`config.mk`:
```
export PLATFORM = asap7
export DESIGN_NAME = rr_arbiter4
export DESIGN_NICKNAME = d
export VERILOG_FILES = /design/src/rtl/rr_arb_pkg.sv /design/src/rtl/dec2to4.sv /design/src/rtl/rr_pick4.sv /design/src/rtl/rr_arbiter4.sv
export SDC_FILE = /design/constraint.sdc
export NUM_CORES = 1
export LEC_CHECK = 0
export ABC_AREA = 1
export BUFFER_PORTS_ARGS = -buffer_cell BUFx2_ASAP7_75t_R
export CORE_MARGIN = 1
export CORE_UTILIZATION = 48
export CORNER = TC
export CTS_CLUSTER_SIZE = 16
export DETAILED_ROUTE_END_ITERATION = 10
export GPL_TIMING_DRIVEN = 0
export PLACE_DENSITY = 0.85
export SLEW_MARGIN = 20
export SYNTH_ARGS = -nofsm -noshare
export SYNTH_HDL_FRONTEND = slang
export SYNTH_SLANG_ARGS = --single-unit
```
`constraint.sdc`:
```
# times in ps, capacitances in fF
create_clock -name clk -period 260 [get_ports clk]
set_clock_uncertainty 10 [all_clocks]
set_input_delay 39 -clock clk [delete_from_list [all_inputs] [get_ports clk]]
set_output_delay 39 -clock clk [all_outputs]
set_load 0.5 [all_outputs]
```
`src/rtl/rr_arb_pkg.sv`:
```
// Shared constants and state encoding for the four-client round-robin arbiter.
package rr_arb_pkg;

  localparam int N_REQ = 4;
  localparam int IDX_W = 2;
  localparam int CNT_W = 8;

  typedef enum logic {
    ST_IDLE = 1'b0,
    ST_BUSY = 1'b1
  } state_t;

endpackage

```
`src/rtl/dec2to4.sv`:
```
// Enable-gated 2-to-4 one-hot decoder.
module dec2to4 (
  input  logic [1:0] sel,
  input  logic       en,
  output logic [3:0] y
);

  genvar gi;
  generate
    for (gi = 0; gi < 4; gi++) begin : g_dec
      assign y[gi] = en && (sel == 2'(gi));
    end
  endgenerate

endmodule

```
`src/rtl/rr_pick4.sv`:
```
// Rotating-priority picker: first set request after ptr, wrapping 3->0,
// optionally ignoring one index (the current grantee when forcing rotation).
module rr_pick4
  import rr_arb_pkg::*;
(
  input  logic [N_REQ-1:0] req,
  input  logic [IDX_W-1:0] ptr,
  input  logic             excl_en,
  input  logic [IDX_W-1:0] excl_idx,
  output logic             found,
  output logic [IDX_W-1:0] idx
);

  logic [N_REQ-1:0] cand_req;

  genvar gi;
  generate
    for (gi = 0; gi < N_REQ; gi++) begin : g_mask
      assign cand_req[gi] = req[gi] & ~(excl_en && (excl_idx == IDX_W'(gi)));
    end
  endgenerate

  // Walk from lowest to highest priority so the last hit is the winner.
  always_comb begin
    found = 1'b0;
    idx   = ptr;
    for (int k = N_REQ; k >= 1; k--) begin
      if (cand_req[ptr + IDX_W'(k)]) begin
        found = 1'b1;
        idx   = ptr + IDX_W'(k);
      end
    end
  end

endmodule

```
`src/rtl/rr_arbiter4.sv`:
```
// Four-requester round-robin arbiter with registered winner, one-hot grant
// and an optional per-tenure hold limit applied only under contention.
module rr_arbiter4
  import rr_arb_pkg::*;
#(
  parameter int MAX_HOLD = 0
) (
  input  logic             clk,
  input  logic             rst,
  input  logic [N_REQ-1:0] req,
  output logic [N_REQ-1:0] grant,
  output logic [IDX_W-1:0] grant_idx,
  output logic             grant_valid
);

  localparam bit              HOLD_EN  = (MAX_HOLD != 0);
  localparam logic [CNT_W-1:0] HOLD_LIM = CNT_W'(MAX_HOLD);

  state_t           state_reg;
  logic [IDX_W-1:0] cur_idx_reg;
  logic [IDX_W-1:0] last_idx_reg;
  logic [CNT_W-1:0] hold_cnt_reg;

  logic             busy;
  logic             pick_found;
  logic [IDX_W-1:0] pick_idx;
  logic             hold_expired;

  assign busy         = (state_reg == ST_BUSY);
  assign hold_expired = HOLD_EN && (hold_cnt_reg >= HOLD_LIM);

  // While busy the grantee is excluded, so pick_found means "someone else waits".
  rr_pick4 u_pick (
    .req      (req),
    .ptr      (last_idx_reg),
    .excl_en  (busy),
    .excl_idx (cur_idx_reg),
    .found    (pick_found),
    .idx      (pick_idx)
  );

  always_ff @(posedge clk) begin
    if (rst) begin
      state_reg    <= ST_IDLE;
      cur_idx_reg  <= '0;
      last_idx_reg <= '1;
      hold_cnt_reg <= '0;
    end else begin
      case (state_reg)
        ST_IDLE: begin
          if (pick_found) begin
            state_reg    <= ST_BUSY;
            cur_idx_reg  <= pick_idx;
            last_idx_reg <= pick_idx;
            hold_cnt_reg <= CNT_W'(1);
          end
        end
        ST_BUSY: begin
          if (req[cur_idx_reg] && !(hold_expired && pick_found)) begin
            if (hold_cnt_reg != '1) begin
              hold_cnt_reg <= hold_cnt_reg + CNT_W'(1);
            end
          end else if (pick_found) begin
            cur_idx_reg  <= pick_idx;
            last_idx_reg <= pick_idx;
            hold_cnt_reg <= CNT_W'(1);
          end else begin
            state_reg <= ST_IDLE;
          end
        end
        default: state_reg <= ST_IDLE;
      endcase
    end
  end

  dec2to4 u_dec (
    .sel (cur_idx_reg),
    .en  (busy),
    .y   (grant)
  );

  assign grant_idx   = cur_idx_reg;
  assign grant_valid = busy;

endmodule

```
Yosys cells after proc, flatten, opt, wreduce, memory -nomap -nowiden
Index checks and enable logic that the tools add are counted.
- $add $sub $neg: 3
- order comparisons: 5
- eq/ne operators: 4
- muxes and demuxes: 26
- bitwise logic cells: 9
- reduce and logical (&&, ||, !) cells: 5
- operators with widths (cell ; number):
    < comparator 2 x 3 -> 1 bit (second input constant) ; 5
    2-to-1 mux 2 bit ; 7
    2-to-1 mux 1 bit ; 11
    binary-select mux 1 bit (select 2 bit) ; 5
    one-hot mux 2 bit (2 select lines) ; 2
    NOT 1 bit ; 5
    adder 2 bit (second input constant) ; 2
    AND 1 bit ; 4
    equality test 2 bit (second input constant) ; 2
    logical AND 1 bit ; 4
    adder 2 x 1 -> 2 bit (second input constant) ; 1
    equality test 2 x 1 -> 1 bit (second input constant) ; 1
    zero test 2 bit ; 1
    inequality test 2 bit (second input constant) ; 1
    one-hot mux 1 bit (2 select lines) ; 1
- register bits after elaboration: 5
- bits of input ports: 6

Longest topological paths before layout
Gate-level depths: netlist of the first run.
- word-level depth: 13
- gate-level depth with buffers: 12
- gate-level depth less buffers: 11

Modules after synthesis
Synthesis of the first run repeated with hierarchy kept, for this count alone.
- cells, all modules: 101
- area total of the unflattened synthesis: 11.824 sq um
- by module, submodules not included (module ; times used ; cells an instance ; area an instance (sq um)):
    rr_pick4 ; 1 ; 52 ; 5.599
    rr_arbiter4 ; 1 ; 42 ; 5.468
    dec2to4 ; 1 ; 7 ; 0.758

Worst setup path before layout of the first run
No wires, ideal clock.
- kind: flip-flop to flip-flop
- start: reg cur_idx_reg[1], in the netlist grant_idx[1]
- end: reg cur_idx_reg[0], in the netlist grant_idx[0]
- setup time: 20.5 ps
- data arrival time: 238.7 ps
- slack: -9.2 ps
- stages on the path, launching flop included: 10
- path buffers: 1
- period minus slack after synthesis: 269.2 ps
- cells stage by stage: DFFHQNx1 BUFx12f NOR2x2 AOI211x1 NOR2x2 NAND2x2 OAI21x1 AOI21x1 NAND2x1 AOI21x1
- word-level cells in the longest chain between the ends: 13
- ends and longest elaborated chain (item ; line ; text):
    from (decl) ; rr_arbiter4.sv:20 ; logic [IDX_W-1:0] cur_idx_reg;
    from (signal assigned) ; rr_arbiter4.sv:53 ; cur_idx_reg <= pick_idx;
    from (signal assigned) ; rr_arbiter4.sv:64 ; cur_idx_reg <= pick_idx;
    equality test 2 x 1 -> 1 bit, or another cell as far along ; rr_pick4.sv:19 ; assign cand_req[gi] = req[gi] & ~(excl_en && (excl_idx == IDX_W'(gi)));
    logical AND 1 bit ; rr_pick4.sv:19 ;
    NOT 1 bit ; rr_pick4.sv:19 ;
    AND 1 bit ; rr_pick4.sv:19 ;
    binary-select mux 1 bit (select 2 bit) ; rr_pick4.sv:28 ; if (cand_req[ptr + IDX_W'(k)]) begin
    2-to-1 mux 1 bit (implied by the code) ; rr_pick4.sv:28 ;
    2-to-1 mux 1 bit (4 in a row) ; rr_pick4.sv:28 ;
    2-to-1 mux 2 bit ; rr_arbiter4.sv:51, rr_arbiter4.sv:63 ;
    2-to-1 mux 2 bit ; rr_arbiter4.sv:59 ; if (req[cur_idx_reg] && !(hold_expired && pick_found)) begin
    one-hot mux 2 bit (2 select lines) ; rr_arbiter4.sv:49 ; case (state_reg)
Several ways; a longest one is shown, not always the timed one. The select of a mux whose other input is x is not followed.
A chain may end at the register's enable or synchronous reset.

Worst setup path in the final report of the first run
Same ends and word-level chain as after synthesis.

==> reports/summary.txt, run 1 <==
total gr overflow: 0
setup TNS: -36.1 ps
Seq/Total Area, Yosys: 14.9%
WP data arrival: 286 ps
post-detail-place hpwl: 137 um
maximum VDD drop: 7660 uV
fin crit period: 272 ps
crit-path max cell delay: 51 ps
period utilization: 105%
starting density of the core: 50.5%
final setup violation count: 4
family with the most delay on the worst path: buffers and inverters
clock sinks: 5
Buf+Inv Stages, Crit Path: 3
first-iteration detailed-routing DRC count: 14
Ant. Diodes: 0
R2R setup slack: -12 ps
syn nets: 91
Num CTS Buffers: 3
syn_area_per_cell: 0.115 um2
sequential cell area: 1.46 um2
Req. time, crit path: 274 ps
total power: 320 uW
die area: 42.4 um2
Core Util, Final: 66.6%
final hold slack: 12.3 ps
power density cells: 24800 nW/um2
critical-path cell list: BUFx12 -> INVx8 -> NAND2x2 -> OAI21x1 -> NOR2x2 -> NOR2x2 -> NAND2x2 -> OAI21x1 -> BUFx6f -> NAND2x1 -> AOI21x1
number of buffers added on ports: 12
Seq cells post-synth: 5
clk buf depth: 2
Lkg Pwr: 10.9 nW
Multi-input gate area: 6.66 um2
dpl cells: 129
Initial DRT Pass Iterations: 2
Post-layout nets: 118
fin area: 12.9 um2
Worst Tran Pin Value: 56.4 ps
share of post-route cells with drive strength above 1: 39.6%
Hold WC Path Type: in -> reg
vias in the first global route: 713
DRT antenna net count: 0
hold buffers post-CTS: 0
max-slew violations: 0
status: finished, violations left
Clk Latency, worst-skew pair: 36 ps
failing checks: negative setup slack
pin count of the biggest net entering global routing: 9
Layout Cells excl Fill: 143
final hold violations: 0
max-cap viol count: 0
Clk pin slew, worst setup/hold paths: 12 ps
Area Overhead vs Synth: 31.9%
drt drc: 0
pre-CTS setup slack: -24.0 ps
width of the die: 6.51 um
Max Clk Rate: 3.67 GHz
Total GRT Usage: 5.61%
slowest CP cell: DFFHQNx1
Vias/cell: 5.24
DR WL/cell: 1.24 um
WS Path Type: reg -> reg
CP Max Fanout: 6
unrepaired setup endpoints after global routing: yes
via count: 750
placed cell area: 11.6 um2
filler cell count: 111
CTS Root Cell: BUFx2
crit start category: flop
post-synthesis cell type count: 23
Setup WS post-layout: -12.4 ps
DIE HEIGHT: 6.51 um
io pins: 13
htree depth: 1
CP endpoint kind: flop
Synth Warn #: 1
total wire length: 177 um
Placer Congestion: 0.483
cell area after synthesis: 9.77 um2
first-pass GRT wire length: 300 um
CTS tree: built
Rel. slew slack: 82.4%
Post-Synthesis Cells: 85
Site Rows: 16
core area: 19.4 um2
==> routing by layer <==
| layer | GRT usage (%) | up-vias | wire (um) |
|---|---|---|---|
| M1 | - | 323 | - |
| M2 | 11.5 | 381 | 66 |
| M3 | 11.9 | 42 | 93 |
| M4 | 2.10 | 4 | 15 |
| M5 | 1.54 | 0 | 3 |
| M6 | 0 | 0 | 0 |
| M7 | 0 | - | 0 |
==> power breakdown <==
part | leakage [nW] | internal (mW) | switching, mW
registers | 1.13 | 0.0377 | 0.00647
clock network | 0.273 | 0.0154 | 0.00965
logic | 9.53 | 0.110 | 0.141
total | 10.9 | 0.163 | 0.157
==> cells in the final DEF (no fill, tap or decap) <==
master,n
BUFx2,16
INVx1,13
OAI21x1,11
AOI21x1,10
NAND2x1,8
BUFx3,8
NOR2x1,6
AO21x1,5
DFFHQNx1,5
BUFx6f,4
NOR2x2,4
NAND3x1,3
NAND2x2,3
INVx8,2
AND2x2,2
OR3x1,2
BUFx4f,1
INVx5,1
BUFx12,1
INVx3,1
OAI22x1,1
AOI211x1,1
AND3x1,1
AO22x1,1
XNOR2x2,1
==> final timing paths <==
kind / start / endpoint / cells past startpoint
min: rst / grant_idx[1]$_SDFFE_PP0P_ / 2
max: grant_idx[1]$_SDFFE_PP0P_ / grant_idx[0]$_SDFFE_PP0P_ / 11
min reg2reg: grant_idx[0]$_SDFFE_PP0P_ / grant_idx[0]$_SDFFE_PP0P_ / 4
max reg2reg: grant_idx[1]$_SDFFE_PP0P_ / grant_idx[0]$_SDFFE_PP0P_ / 11
==> area by class of cell <==
| type | instances | area share [%] |
|---|---|---|
| timing repair buffer | 22 | 14.5 |
| tap | 32 | 7.24 |
| sequential | 5 | 11.3 |
| inverter | 17 | 8.03 |
| clock buffer | 4 | 2.26 |
| multi-input combinational | 59 | 51.7 |
| buffer | 4 | 4.98 |
==> cell usage after synthesis <==
cell | n | area, um2
BUFx6f | 2 | 0.292
BUFx12f | 1 | 0.262
AND2x2 | 2 | 0.175
NAND3x1 | 3 | 0.481
INVx2 | 1 | 0.0583
NOR2x2 | 4 | 0.583
AO21x1 | 5 | 0.437
NAND2x2 | 3 | 0.437
AOI21x1 | 10 | 1.17
DFFHQNx1 | 5 | 1.46
OAI21x1 | 11 | 1.28
INVx1 | 13 | 0.569
OR3x1 | 2 | 0.175
NAND2x1 | 8 | 0.700
AOI211x1 | 1 | 0.175
BUFx4f | 1 | 0.117
INVx8 | 1 | 0.146
XNOR2x2 | 1 | 0.160
AND3x1 | 1 | 0.0875
NOR2x1 | 6 | 0.525
AO22x1 | 1 | 0.131
OAI22x1 | 1 | 0.146
INVx5 | 2 | 0.204
==> cell families (layout without fill, tap and decap cells) <==
family | count (synthesis) | count (layout) | synth area share (%)
compound gates | 29 | 29 | 34.2
xor+xnor | 1 | 1 | 1.64
flops | 5 | 5 | 14.9
buf+inv | 21 | 47 | 16.9
simple gates | 29 | 29 | 32.4
==> repair_timing <==
| action | in CTS | in global routing |
|---|---|---|
| resized for setup | 0 | 1 |
| setup buffers | 8 | 2 |
| pin swaps | 7 | 5 |
| endpoints found under the setup margin | 4 | 4 |
No activity file was read; power rests on OpenSTA's default activity.
==> run 2: changes to the inputs <==
- CORE_UTILIZATION: 48 -> 45
- PLACE_DENSITY: 0.85 -> 0.81
==> reports/summary.txt, run 2 (synthesized netlist as in run 1, its figures left out) <==
first-pass GRT wire length: 291 um
Placer Congestion: 0.480
Buf+Inv Stages, Crit Path: 3
fin crit period: 272 ps
status: finished, violations left
total wire length: 159 um
core area: 19.8 um2
failing checks: negative setup slack
number of buffers added on ports: 12
htree depth: 1
CTS Root Cell: BUFx2
Site Rows: 16
most common cell after layout, fill and taps aside: BUFx2
max-cap viol count: 0
Total GRT Usage: 5.00%
Setup WS post-layout: -11.6 ps
CP Max Fanout: 7
R2R setup slack: -12 ps
Clk Latency, worst-skew pair: 35 ps
die area: 44.3 um2
CP endpoint kind: flop
starting density of the core: 49.3%
final hold violations: 0
share of post-route cells with drive strength above 1: 38.9%
post-detail-place hpwl: 137 um
clk buf depth: 2
max-slew violations: 0
drt drc: 0
placed cell area: 11.6 um2
Vias/cell: 5.14
power density cells: 24500 nW/um2
pre-CTS setup slack: -24.2 ps
crit-path max cell delay: 52 ps
DR WL/cell: 1.14 um
total gr overflow: 0
Num CTS Buffers: 3
final setup violation count: 4
critical-path cell list: BUFx12 -> INVx8 -> NAND2x2 -> OAI21x1 -> NOR2x2 -> NOR2x2 -> NAND2x2 -> OAI21x1 -> BUFx6f -> NAND2x1 -> AOI21x1
DIE HEIGHT: 6.66 um
fin area: 12.6 um2
Ant. Diodes: 0
vias in the first global route: 724
Layout Cells excl Fill: 140
io pins: 13
pin count of the biggest net entering global routing: 9
crit start category: flop
Post-layout nets: 115
Lkg Pwr: 10.5 nW
Hold WC Path Type: in -> reg
final hold slack: 11.9 ps
via count: 719
dpl cells: 129
Rel. slew slack: 82.4%
Initial DRT Pass Iterations: 2
Clk pin slew, worst setup/hold paths: 12 ps
slowest CP cell: DFFHQNx1
Worst Tran Pin Value: 56.2 ps
Max Clk Rate: 3.68 GHz
WP data arrival: 284 ps
width of the die: 6.66 um
unrepaired setup endpoints after global routing: yes
period utilization: 104%
CTS tree: built
family with the most delay on the worst path: buffers and inverters
total power: 309 uW
most frequent cells in the layout: BUFx2, INVx1, OAI21x1
maximum VDD drop: 8140 uV
Area Overhead vs Synth: 29.2%
WS Path Type: reg -> reg
first-iteration detailed-routing DRC count: 12
DRT antenna net count: 0
clock sinks: 5
Req. time, crit path: 272 ps
-- run 2: worst paths after layout --
kind / startpoint / endpoint / cells past startpoint
setup / recovery: grant_idx[1]$_SDFFE_PP0P_ / grant_idx[0]$_SDFFE_PP0P_ / 11
hold reg to reg: grant_valid$_SDFF_PP0_ / grant_valid$_SDFF_PP0_ / 4
setup reg to reg: grant_idx[1]$_SDFFE_PP0P_ / grant_idx[0]$_SDFFE_PP0P_ / 11
hold / removal: rst / grant_idx[0]$_SDFFE_PP0P_ / 2
-- run 2: worst reg2reg max path, delay by kind of cell (launching register included) --
kind / cells / stage delay, ps
compound gates: 3 / 58
flops: 1 / 52
buf+inv: 3 / 72
simple gates: 5 / 67
-- run 2: final cells by class --
class	count	area, um2
timing repair buffer	19	1.55
sequential	5	1.46
tap	32	0.933
inverter	17	1.04
buffer	4	0.642
multi-input combinational	59	6.72
clock buffer	4	0.292
fill	115	7.20
-- run 2: timing repair --
item,in CTS,in global routing
gates resized for setup,2,0
hold buffers,0,0
pin swaps,7,2
setup buffers,6,1
setup endpoints to repair,4,4
-- run 2: routing by layer --
layer	vias to the layer above	global-route usage, %	wire length [um]
M7	-	0	0
M6	0	0	0
M5	0	0	0
M4	0	2.23	15
M3	35	10.5	77
M2	367	11.3	66
M1	317	-	-
-- run 2: stage by stage --
step | utilization, % | TNS [ps]
final | 63.7 | -29.6
after global routing | 63.7 | -78.5
after CTS | 63.2 | -30.7
after detailed placement | 58.4 | -86.1
after global placement | 58.4 | -74.0
after floorplan | - | -25.4
-- run 2: power breakdown --
group	total, mW	switching, mW	internal, mW
registers	0.0441	0.00638	0.0377
clock network	0.0242	0.00881	0.0154
logic	0.241	0.139	0.102
